### src/rtl/decoder_stream.sv
// Streaming decoder: unpacks words of 4-bit sign-magnitude codes into
// OUT_LANES two's-complement values (2x code) per valid/ready beat.
module decoder_stream #(
  parameter int N_CODES   = 8,
  parameter int OUT_LANES = 2,
  parameter int OUT_W     = 8
) (
  input  logic                       clk_i,
  input  logic                       rst_i,
  input  logic                       in_valid_i,
  output logic                       in_ready_o,
  input  logic [4*N_CODES-1:0]       in_data_i,
  input  logic                       in_last_i,
  output logic                       out_valid_o,
  input  logic                       out_ready_i,
  output logic [OUT_LANES*OUT_W-1:0] out_data_o,
  output logic                       out_last_o,
  output logic                       out_err_o
);

  localparam int BEATS = N_CODES / OUT_LANES;
  localparam int CNT_W = (BEATS > 1) ? $clog2(BEATS) : 1;

  typedef enum logic {EMPTY, HOLD} state_e;

  state_e                 state_q, state_d;
  logic [4*N_CODES-1:0]   word_q, word_d;
  logic                   last_q, last_d;
  logic [CNT_W-1:0]       beat_q, beat_d;
  logic                   final_beat, accept, advance;

  assign final_beat  = (beat_q == CNT_W'(BEATS - 1));
  assign out_valid_o = (state_q == HOLD);
  // Ready during the final-beat handshake lets the next word land with no bubble.
  assign in_ready_o  = (state_q == EMPTY) || (out_valid_o && final_beat && out_ready_i);
  assign accept      = in_valid_i && in_ready_o;
  assign advance     = out_valid_o && out_ready_i;

  always_comb begin
    state_d = state_q;
    word_d  = word_q;
    last_d  = last_q;
    beat_d  = beat_q;
    if (accept) begin
      state_d = HOLD;
      word_d  = in_data_i;
      last_d  = in_last_i;
      beat_d  = '0;
    end else if (advance) begin
      if (final_beat) state_d = EMPTY;
      else            beat_d  = beat_q + 1'b1;
    end
  end

  always_ff @(posedge clk_i) begin
    if (rst_i) begin
      state_q <= EMPTY;
      word_q  <= '0;
      last_q  <= 1'b0;
      beat_q  <= '0;
    end else begin
      state_q <= state_d;
      word_q  <= word_d;
      last_q  <= last_d;
      beat_q  <= beat_d;
    end
  end

  logic [3:0]       code;
  logic [OUT_W-1:0] mag;
  logic             illegal;
  int unsigned      idx;

  always_comb begin
    out_data_o = '0;
    out_err_o  = 1'b0;
    out_last_o = out_valid_o && last_q && final_beat;
    code       = '0;
    mag        = '0;
    illegal    = 1'b0;
    idx        = 0;
    if (out_valid_o) begin
      for (int unsigned j = 0; j < OUT_LANES; j++) begin
        idx     = 32'(beat_q) * OUT_LANES + j;
        code    = word_q[idx*4 +: 4];
        // Magnitudes 5..7 have no encoder source; flag and zero the lane.
        illegal = code[2] && (code[1] || code[0]);
        mag     = OUT_W'({code[2:0], 1'b0});
        out_data_o[j*OUT_W +: OUT_W] = illegal ? '0 : (code[3] ? -mag : mag);
        out_err_o = out_err_o || illegal;
      end
    end
  end

endmodule

### config.mk
export PLATFORM = ihp-sg13g2
export DESIGN_NAME = decoder_stream
export DESIGN_NICKNAME = d
export VERILOG_FILES = /design/src/rtl/decoder_stream.sv
export SDC_FILE = /design/constraint.sdc
export NUM_CORES = 1
export LEC_CHECK = 0
export ABC_AREA = 0
export BUFFER_PORTS_ARGS = -buffer_cell sg13g2_buf_2
export CORE_ASPECT_RATIO = 1.1
export CORE_MARGIN = 20
export CORE_UTILIZATION = 29
export CTS_BUF_LIST = sg13g2_buf_16
export DETAILED_ROUTE_END_ITERATION = 8
export GPL_ROUTABILITY_DRIVEN = 0
export PLACE_DENSITY_LB_ADDON = 0.25
export SLEW_MARGIN = 20
export SYNTH_ARGS = -nofsm -noshare
export SYNTH_HDL_FRONTEND = slang
export SYNTH_SLANG_ARGS = --single-unit
### constraint.sdc
create_clock -name clk_i -period 3.5 [get_ports clk_i]
set_input_delay 0.525 -clock clk_i [delete_from_list [all_inputs] [get_ports clk_i]]
set_output_delay 0.525 -clock clk_i [all_outputs]
set_load 0.005 [all_outputs]
# After elaboration in Yosys (flattened, before gate mapping)

Cells that the tools add are included.

Add/sub/neg operators: 4
Equality and inequality tests: 1
Shifts and indexed selects: 2
Muxes and demuxes: 9
Bitwise operators: 2
Reductions and logical operators: 17

Operators with widths:

| kind                                        | count |
|---|---|
| two-way mux 8 bit                           | 4 |
| indexed part select 32 x 6 -> 4 bit         | 1 |
| indexed part select 32 x 7 -> 4 bit         | 1 |
| two-way mux 16 bit                          | 1 |
| negator 4 -> 8 bit                          | 2 |
| logical AND 1 bit                           | 8 |
| adder 3 x 1 -> 4 bit, second input constant | 1 |
| logical OR 1 bit                            | 4 |
| two-way mux 1 bit                           | 4 |
| AND reduction 2 bit                         | 2 |
| nonzero test 2 bit                          | 2 |
| adder 2 x 1 -> 2 bit, second input constant | 1 |
| equality test 2 bit, second input constant  | 1 |
| inverter 1 bit                              | 2 |
| OR reduction 2 bit                          | 1 |

Register bits after elaboration: 36
Input port bits: 37

# Logic depth before layout (Yosys ltp)

Gate-level depths: netlist of run 1.

Depth in word-level cells: 7
Depth in mapped cells: 6
Gate-level depth less buffers: 4

# Worst setup path before layout of run 1

No wires, ideal clock.

Kind: register to output
Start: register beat_q[0]
End: output out_data_o[13]
Data arrival time: 1.077 ns
Data required time: 2.975 ns
Slack: 1.898 ns
Cell stages (with the launch flop): 7
Path through: dfrbpq_1 buf_16 mux4_1 or2_2 xor2_1 and3_1 buf_1

Word-level cells in the longest chain between the ends: 6
Elaborated cells between the ends (all ways): 8
Classes of those cells: add/sub (2); shift (1); mux (3); reduce/logical (2)

RTL lines:

| what                                                   | line   | RTL |
|---|---|---|
| start, declared                                        | 29     | `logic [CNT_W-1:0] beat_q, beat_d;` |
| start signal, assigned                                 | 65     | `beat_q <= beat_d;` |
| adder 3 x 1 -> 4 bit *                                 | 84     | `idx = 32'(beat_q) * OUT_LANES + j;` |
| indexed part select 32 x 7 -> 4 bit *                  | 85     | `code = word_q[idx*4 +: 4];` |
| negator 4 -> 8 bit or logical OR 1 bit (tied branches) | 89, 87 |  |
| two-way mux 8 bit or logical AND 1 bit (tied branches) | 89, 87 |  |
| two-way mux 8 bit *                                    | 89     | `out_data_o[j*OUT_W +: OUT_W] = illegal ? '0 : (code[3] ? -mag : mag);` |
| two-way mux 16 bit *                                   | 82     | `if (out_valid_o) begin` |
| end, declared                                          | 16     | `output logic [OUT_LANES*OUT_W-1:0] out_data_o,` |

Mark *: on every way between the ends. The rest lies on a longest branch, timed or not.

# Final worst setup path of run 1

Start: register beat_q[0]
End: output out_data_o[4]

Word-level cells in the longest chain between the ends: 5
Elaborated cells between the ends (all ways): 7
Classes of those cells: add/sub (1); shift (1); mux (3); reduce/logical (2)

RTL lines:

| what                                                   | line |
|---|---|
| indexed part select 32 x 6 -> 4 bit *                  | 85 |
| negator 4 -> 8 bit or logical OR 1 bit (tied branches) | 89, 87 |
| two-way mux 8 bit or logical AND 1 bit (tied branches) | 89, 87 |
| two-way mux 8 bit *                                    | 89 |
| two-way mux 16 bit *                                   | 82 |

Marks and branches as above.

==> impl_results.md, run 1 <==
- Final Max Tran Viols: 0
- CTS max path bufs: 2
- Post-Route WL: 7130 um
- Leak: 450 nW
- Synth Flop Type: dfrbpq_1
- Pre-Repair DR Iteration Count: 4
- Via count: approximately 1,600
- Gr ovfl total: 0
- WP buf/inv: 2
- FF-to-FF path depth: 7
- Most frequent cells in the layout: nand2_1, buf_2, dfrbpq_1, tiehi, a21oi_1
- Synthesized area: about 3500 um^2
- Max-fanout violation count: 0
- Crit-path slowest cell: buf_1
- Root buffer cell: buf_16
- Clock sink count: 36
- Unrepaired setup endpoints after global routing: no
- Mean routed wirelength per cell: ~23 um
- Fin crit period: around 2100 ps
- Number of global-route vias before repair: approximately 1,800
- Most common cell after layout, fill and taps aside: nand2_1
- TritonCTS clock tree: done
- Relative slew margins: 84.0%
- Routed Antenna Nets: 0
- Initial antenna violation count: 0
- FF-to-FF Start: beat_q[1]$_SDFFE_PP0P_
- Dpl hpwl: 5930 um
- Drt drc: 0
- Required @ worst endpoint: about 3000 ps
- Outcome: finished, final reports clean
- # rows: 29
- HP Start: word_q[6]$_SDFFE_PP0P_
- Syn Inst Count: around 210
- Final WS setup: roughly 1400 ps
- Max incr delay on CP: between 300 and 400 ps
- First-pass GRT wire length: roughly 11,000 um
- Post-synthesis sequential area ratio: around half
- Max_cap viols: 0
- Core Area: 11,500 um^2
- Xor and xnor area share after synthesis: approximately 2.1%
- Crit. path cell count: 6
- Hold Crit Depth: 2
- Seq cells post-synth: 36
- Post-synthesis mux area share: roughly a tenth
- Vias/cell: between 5 and 6
- Die width: approximately 140 um
- Mean Syn Cell Area: ~17 um^2
- IO buf count: 54
- # hold bufs at CTS: 0
- Hold/Removal Path Class: flip-flop to flip-flop
- Number of distinct library cells after synthesis: 27
- Chip height: 155 um
- Simple-Gate Fraction of Synth Area: around 20%
- Fin. Hold Viols: 0
- Cell taking the most area after synthesis: dfrbpq_1
- CP max FO: 8
- Complex-gate fraction of the synthesized area: a little over a tenth
- Layout Nets: around 340
- CTS-repair resized insts: 0
- CP endpoint kind: primary output
- Worst-margin pin slew: 402 ps
- Clock latency on the worst-skew pair: ~160 ps
- Ys Warns: 1
- TNS Setup: 0 ps
- H-Tree Depth: 3
- Post-CTS Setup Inserts: 0
- Worst vdd ir: around 0.0023 V
- P per Cell Area: ~260 nW/um^2
- Clk slew on worst S/H paths: 20 ps
- Final period util: between 60% and 70%
- N_diodes: 0
- Detailed router's first-iteration violation count: 58
- Largest family of logic cells by synthesized area: simple AND/OR/NAND/NOR gates
- Startpoint Class: flip-flop
- Gr usage total: 4.56%
- Critical-path cell list: buf_1 -> mux4_1 -> or2_1 -> xor2_1 -> and3_1 -> buf_2
- Critical path type: flip-flop to primary output
- Final instance area: about 4600 um^2
- Peak Freq: ~470 MHz
- # IOs: 57
- Fillers: around 740
- Starting Density: between 30% and 40%
- Die ar.: between 20,000 and 25,000 um^2
- Worst EP arrival: 1590 ps
- Top delay family on crit path: buffers and inverters
- Synth top area share: approximately half
- Ranking of synthesized cells by area: dfrbpq_1, nand2_1, a21oi_1
- Area grow syn2layout: 31.2%
- Crit path from: beat_q[0]$_SDFFE_PP0P_
- Largest net degree at the start of global routing: 9
- Dpl ws: roughly 1500 ps
- CTS Buf Count: 9
- Final setup violation count: 0
- N_taps: 0
- Post-DP Area: between 4000 and 5000 um^2
- Clock Skew: between 1.5 and 2 ps
- Share of cells above drive strength 1: 21.4%
-- layout make-up --
cell class	instances	area (um^2)	share of cell area [%]
Sequential cell	36	1760	38.3
Multi-Input combinational cell	146	1500	32.5
Timing Repair Buffer	72	621	13.5
Clock buffer	9	408	8.87
Tie cell	38	276	5.99
Clock inverter	4	21.8	0.473
Inverter	3	16.3	0.355
-- state kept, by name, summed over array words and instances, names as in the netlist --
register / flops
out_valid_o: 1
word_q: 32
beat_q: 2
last_q: 1
-- routing by layer --
metal	GRT usage [%]	wire [um]	vias to the layer above
Metal2	11.5	3820	683
Metal1	-	-	884
Metal4	0	11	0
Metal3	7.29	3300	4
Metal5	0	0	-
-- worst paths after layout --
path	slack, ps	endpoint
worst min register to register	290	word_q[6]$_SDFFE_PP0P_
worst max-delay path	1380	out_data_o[4]
worst min-delay path	290	word_q[6]$_SDFFE_PP0P_
worst max register to register	1930	word_q[29]$_SDFFE_PP0P_
-- tightest hold or removal path, delay by kind of cell, from the launching register on --
family | cells | cell delay, ps
flip-flops | 1 | 170
AO/OA/AOI/OAI | 1 | 50
AND/OR/NAND/NOR | 1 | 40
-- cell usage after synthesis (all sizes together), types with 2 or more instances --
cell / instances
a22oi: 2
nand2: 69
nor2b: 3
mux2: 2
inv: 3
xor2: 3
dfrbpq: 36
mux4: 8
nor2: 5
xnor2: 2
and3: 2
and2: 7
buf: 22
or2: 2
a21oi: 36
-- report_power, final --
group | switching, mW | internal, mW
sequential | 0.00855 | 0.584
combinational | 0.0430 | 0.0428
clock | 0.139 | 0.376
-- cell families after synthesis --
family | Yosys count
and+or+nand+nor | 91
muxes | 10
AOI/OAI and AO/OA | 40
DFF | 36
buffers and inverters | 25
other | 2
xor gates and xnor gates | 5
-- per-stage QoR --
step           std cells  hold WS, ps  power [mW]  util (%)
2_1_floorplan        245          276       0.653         -
3_3_place_gp         295          288       0.683      36.4
3_5_place_dp         295          290       0.684      36.4
4_1_cts              308          296        1.20      40.1
5_1_grt              308          310        1.23      40.1
6_report             308          295        1.19      40.1
Power figures use the tool's default switching activity.
==> run 2: changes to the inputs <==
Clock period 3.5 ns to 2.1 ns, I/O delays scaled along.
==> run 2 against run 1 <==
  * Sequential cell count unchanged
  * Wire length decreased by 0.45%
  * Sequential share of layout area increased by 0.11 points
  * Die area stayed put
  * Highest routed layer is now Metal3
==> impl_results.md, run 2 (same netlist as run 1, synthesis figures left out) <==
- Outcome: finished, final reports clean
- Gate power share: ~7.1%
- Worst EP arrival: between 1000 and 1500 ps
- Mean routed wirelength per cell: ~23 um
- Top Registers: word_q: 32 flops, beat_q: 2 flops
- Number of global-route vias before repair: 1,701
- FF-to-FF path depth: 7
- WHS Endpoint: word_q[2]$_SDFFE_PP0P_
- Final setup violation count: 0
- Max reg flops: 32
- Fin crit period: approximately 1800 ps
- Pre-Repair DR Iteration Count: 4
- CP endpoint kind: primary output
- Largest net degree at the start of global routing: 9
- Clock sink count: 36
- Sw frac: around 16%
- CTS-repair resized insts: 0
- Clock Skew: 3.56 ps
- Drt drc: 0
- Reg power frac: around 50%
- Gr usage total: around 4.5%
- CTS max path bufs: 2
- Chip height: approximately 160 um
- Routed Antenna Nets: 0
- Worst-margin pin slew: 292 ps
- Detailed router's first-iteration violation count: 47
- CTS Buf Count: 9
- Peak Freq: roughly 560 MHz
- Register area: about 1800 um^2
- Area grow syn2layout: 30.9%
- Core Area: roughly 11,000 um^2
- Multi-input gate area: about 1500 um^2
- Most common cell after layout, fill and taps aside: nand2_1
- P_sw: 0.319 mW
- Starting Density: 30.6%
- # IOs: 57
- Post-Route WL: about 7100 um
- # hold bufs at CTS: 0
- Worst vdd ir: about 0.0030 V
- Fillers: 754
- Most frequent cells in the layout: nand2_1, buf_2, dfrbpq_1, tiehi, a21oi_1
- Post-CTS Setup Inserts: 0
- Clk slew on worst S/H paths: approximately 20 ps
- Share of cells above drive strength 1: 21.9%
- Max-fanout violation count: 0
- Layout Nets: between 300 and 400
- Vias/cell: slightly above 5
- IO buf count: 54
- Critical path type: flip-flop to primary output
- Clock latency on the worst-skew pair: 160 ps
- Die ar.: approximately 23,000 um^2
- Post-DP Area: 4160 um^2
- CP max FO: 7
- Fin. Hold Viols: 0
- TNS Setup: 0 ps
- Hold Crit Depth: 2
- Flop-to-flop setup slack: 530 ps
- Final instance area: approximately 4600 um^2
- P per Cell Area: about 430 nW/um^2
- Initial antenna violation count: 0
- Cell-internal power: roughly 1.7 mW
- Final period util: a little over four fifths
- H-Tree Depth: 3
- Final Max Tran Viols: 0
- TritonCTS clock tree: done
- Gr ovfl total: 0
- Tot Pwr: between 1.5 and 2 mW
- Root buffer cell: buf_16
- Unrepaired setup endpoints after global routing: no
- FF-to-FF End: word_q[21]$_SDFFE_PP0P_
- FF-to-FF Start: beat_q[0]$_SDFFE_PP0P_
- Max_cap viols: 0
- First-pass GRT wire length: between 10,000 and 15,000 um
- Hold/Removal Path Class: flip-flop to flip-flop
- Post-Layout Cell Count: 306
- Dpl hpwl: 5840 um
- Crit-path slowest cell: dfrbpq_1
- HP Start: word_q[2]$_SDFFE_PP0P_
- Die width: 145 um
- Via count: 1,564
- Placed Cells: ~290
- Cell mode on critical path: buf_2
- Critical-path cell list: buf_2 -> mux4_1 -> or2_1 -> xor2_1 -> and3_1 -> buf_2
- Required @ worst endpoint: 1780 ps
- Startpoint Class: flip-flop
- N_diodes: 0
- Leak: between 400 and 500 nW
- Relative slew margins: roughly nine tenths
- Biggest register: word_q
- Max incr delay on CP: 360 ps
- Clock power frac: roughly 43%
- # rows: 29
- N_taps: 0
-- run 2: cell types whose count changed in the layout (fill, tap and decap cells not counted), sizes merged --
cell / previous run / this run
buf: 81 / 79
-- run 2: worst max path at each step --
stage	start	slack (ps)	cells past startpoint	end
5_1_grt	beat_q[0]$_SDFFE_PP0P_	230	6	out_data_o[6]
2_1_floorplan	beat_q[0]$_SDFFE_PP0P_	710	6	out_data_o[13]
3_5_place_dp	beat_q[0]$_SDFFE_PP0P_	490	6	out_data_o[5]
6_report	beat_q[0]$_SDFFE_PP0P_	320	6	out_data_o[6]
4_1_cts	beat_q[0]$_SDFFE_PP0P_	300	6	out_data_o[5]
3_3_place_gp	beat_q[0]$_SDFFE_PP0P_	530	6	out_data_o[7]
-- run 2: power groups by stage --
stage               Combinational, mW  Clock (mW)  Sequential (mW)
floorplan                      0.0997           0            0.989
global placement                0.140           0            0.997
detailed placement              0.142           0            0.997
CTS                             0.142       0.875            0.990
global route                    0.159       0.904            0.992
finish                          0.141       0.860            0.990
-- run 2: routing by layer --
metal   wire length, um  track usage, %
Metal2             3890            11.7
Metal4                0               0
Metal3             3210            7.09
Metal5                0               0
-- run 2: final cells by class --
cell class	count	area share (%)
clock buffers	9	8.89
clock inverters	4	0.474
inverters	3	0.356
multi-input cells	146	32.6
flip-flops and latches	36	38.4
tie cells	38	6.01
repair buffers	70	13.2
-- run 2: per-stage QoR --
stage               hold WS [ps]  util (%)  worst slack, ps
floorplan                    276         -              708
global placement             289      36.3              528
detailed placement           292      36.3              490
CTS                          298      40.0              302
global route                 311      40.0              229
finish                       295      40.0              320
-- run 2: critical path, delay by kind of cell (launching register included) --
kind          cells  cell delay [ps]
flops             1              360
buf+inv           2              290
xor+xnor          1               90
simple gates      2              310
mux               1              260
==> run 3: changes to the inputs <==
Clock period 2.1 ns to 1.6 ns, I/O delays scaled along.
==> run 3 against run 2 <==
  * Final cell count up 2.6%
  * Wire length increased by 3.1%
  * First-iteration DRC count is 57% higher
  * Setup slack lost 190 ps
  * Largest power group unchanged
  * Sequential share of layout area down 0.59 points
==> impl_results.md, run 3 (same netlist as run 1, synthesis figures left out) <==
- Gr usage total: under 10%
- CTS max path bufs: 2
- Register area: 1770 um^2
- Max_cap viols: 0
- Biggest register: word_q
- CP endpoint kind: primary output
- Final Max Tran Viols: 0
- P per Cell Area: between 500 and 600 nW/um^2
- Die width: about 140 um
- FF-to-FF path depth: 7
- Leak: 446 nW
- N_taps: 0
- Starting Density: 30.6%
- Clk slew on worst S/H paths: about 20 ps
- Fillers: around 740
- P_sw: roughly 0.43 mW
- Unrepaired setup endpoints after global routing: no
- Outcome: finished, final reports clean
- WHS Endpoint: word_q[27]$_SDFFE_PP0P_
- IO buf count: 54
- Worst vdd ir: 0.00245 V
- Mean routed wirelength per cell: ~23 um
- Post-Layout Cell Count: ~310
- Routed Antenna Nets: 0
- Final core utilization: a little over 40%
- N_diodes: 0
- Gate power share: ~7.3%
- Startpoint Class: flip-flop
- Die ar.: roughly 23,000 um^2
- Most frequent cells in the layout: nand2_1, buf_2, tiehi
- Reg power frac: between 40% and 50%
- # IOs: between 50 and 60
- Clock power frac: between 40 and 50%
- Gr ovfl total: 0
- Final setup violation count: 0
- Cell-internal power: about 2.2 mW
- CP max FO: 7
- FF-to-FF Start: beat_q[1]$_SDFFE_PP0P_
- Post-Route WL: roughly 7300 um
- Initial antenna violation count: 0
- Clock Skew: about 3.3 ps
- Core Area: 11,500 um^2
- Via count: around 1,600
- Area grow syn2layout: 33.1%
- Top Registers: word_q: 32 flops, beat_q: 2 flops
- Post-CTS Setup Inserts: 0
- Root buffer cell: buf_16
- TritonCTS clock tree: done
- Drt drc: 0
- Worst-margin pin slew: 201 ps
- Max incr delay on CP: ~300 ps
- Multi-input gate area: around 1500 um^2
- Most common cell after layout, fill and taps aside: nand2_1
- Fin crit period: ~1500 ps
- Flop-to-flop setup slack: about 270 ps
- Peak Freq: slightly below 700 MHz
- Detailed router's first-iteration violation count: between 70 and 80
- TNS Setup: 0 ps
- Hold Crit Depth: 2
- Final period util: between 90% and 100%
- Hold/Removal Path Class: input port to flip-flop
- Crit-path slowest cell: mux4_1
- Vias/cell: 5.00
- Chip height: 155 um
- H-Tree Depth: 3
- Largest net degree at the start of global routing: 9
- Fin. Hold Viols: 0
- Critical path type: flip-flop to primary output
- CTS Buf Count: 9
- HP Start: rst_i
- Pre-Repair DR Iteration Count: 4
- Number of global-route vias before repair: 1,780
- Placed Cells: 301
- FF-to-FF End: word_q[15]$_SDFFE_PP0P_
- Clock sink count: 36
- Final Hold Slack: 233 ps
- Relative slew margins: approximately nine tenths
- Layout Nets: around 350
- # rows: 29
- Required @ worst endpoint: approximately 1400 ps
- Max reg flops: 32
- Share of cells above drive strength 1: between 20% and 30%
- Sw frac: between 10% and 20%
- Dpl hpwl: 6070 um
- Critical-path cell list: buf_1 -> mux4_1 -> xor2_1 -> and3_1 -> buf_2
- Clock latency on the worst-skew pair: about 160 ps
- First-pass GRT wire length: 11,400 um
- Max-fanout violation count: 0
- Worst EP arrival: around 1200 ps
## run 3: changes by cell type in the layout (fill, tap and decap cells not counted)
cell and delta:
buf_8 +1, dfrbpq_1 -1, buf_1 +7, dfrbpq_2 +1
## run 3: layout make-up
cell class,instances,share of cell area [%]
clock inverter,4,0.467
timing repair buffer,78,14.6
inverter,3,0.350
multi-input combinational,146,32.1
clock buffer,9,8.75
sequential,36,37.8
tie,38,5.91
## run 3: how the worst max path moves through the flow
stage                                start                     end  slack, ps  cells after the start
finish              beat_q[0]$_SDFFE_PP0P_          out_data_o[14]        130                      5
global route        beat_q[0]$_SDFFE_PP0P_          out_data_o[11]         50                      6
CTS                 beat_q[0]$_SDFFE_PP0P_          out_data_o[13]          5                      5
detailed placement  beat_q[0]$_SDFFE_PP0P_          out_data_o[13]        180                      5
global placement    beat_q[0]$_SDFFE_PP0P_  word_q[6]$_SDFFE_PP0P_        210                      7
floorplan           beat_q[0]$_SDFFE_PP0P_          out_data_o[13]        280                      6
## run 3: per-stage QoR
stage | area [um^2] | total power, mW | worst slack, ps
finish | 4670 | 2.63 | 128
CTS | 4660 | 2.65 | 5.03
global placement | 4230 | 1.50 | 212
detailed placement | 4230 | 1.50 | 181
global route | 4670 | 2.71 | 47.2
floorplan | 3770 | 1.43 | 283
## run 3: power groups by stage
stage	sequential, mW	clock, mW	combinational [mW]
finish	1.30	1.14	0.192
global route	1.30	1.19	0.216
CTS	1.30	1.15	0.193
detailed placement	1.31	0	0.193
global placement	1.31	0	0.191
floorplan	1.30	0	0.131
## run 3: worst max-delay path: cells and delay by family (launching register included)
family / cells / cell delay [ps]
XOR/XNOR: 1 / 100
buffers and inverters: 2 / 250
flip-flops: 1 / 260
multiplexers: 1 / 300
AND/OR/NAND/NOR: 1 / 160
## run 3: what timing repair did
action / CTS / global route
setup endpoints to repair: 0 / 10
gates resized for setup: 0 / 1
hold buffers: 0 / 0
hold endpoints to repair: 0 / 0
## run 3: per-layer routing
layer	GRT usage, %	part of all wire, %	routed length [um]	up-vias
Metal4	0	0.21	15	0
Metal5	0	0	0	-
Metal2	11.7	53	3870	673
Metal1	-	-	-	896
Metal3	7.46	47	3430	2
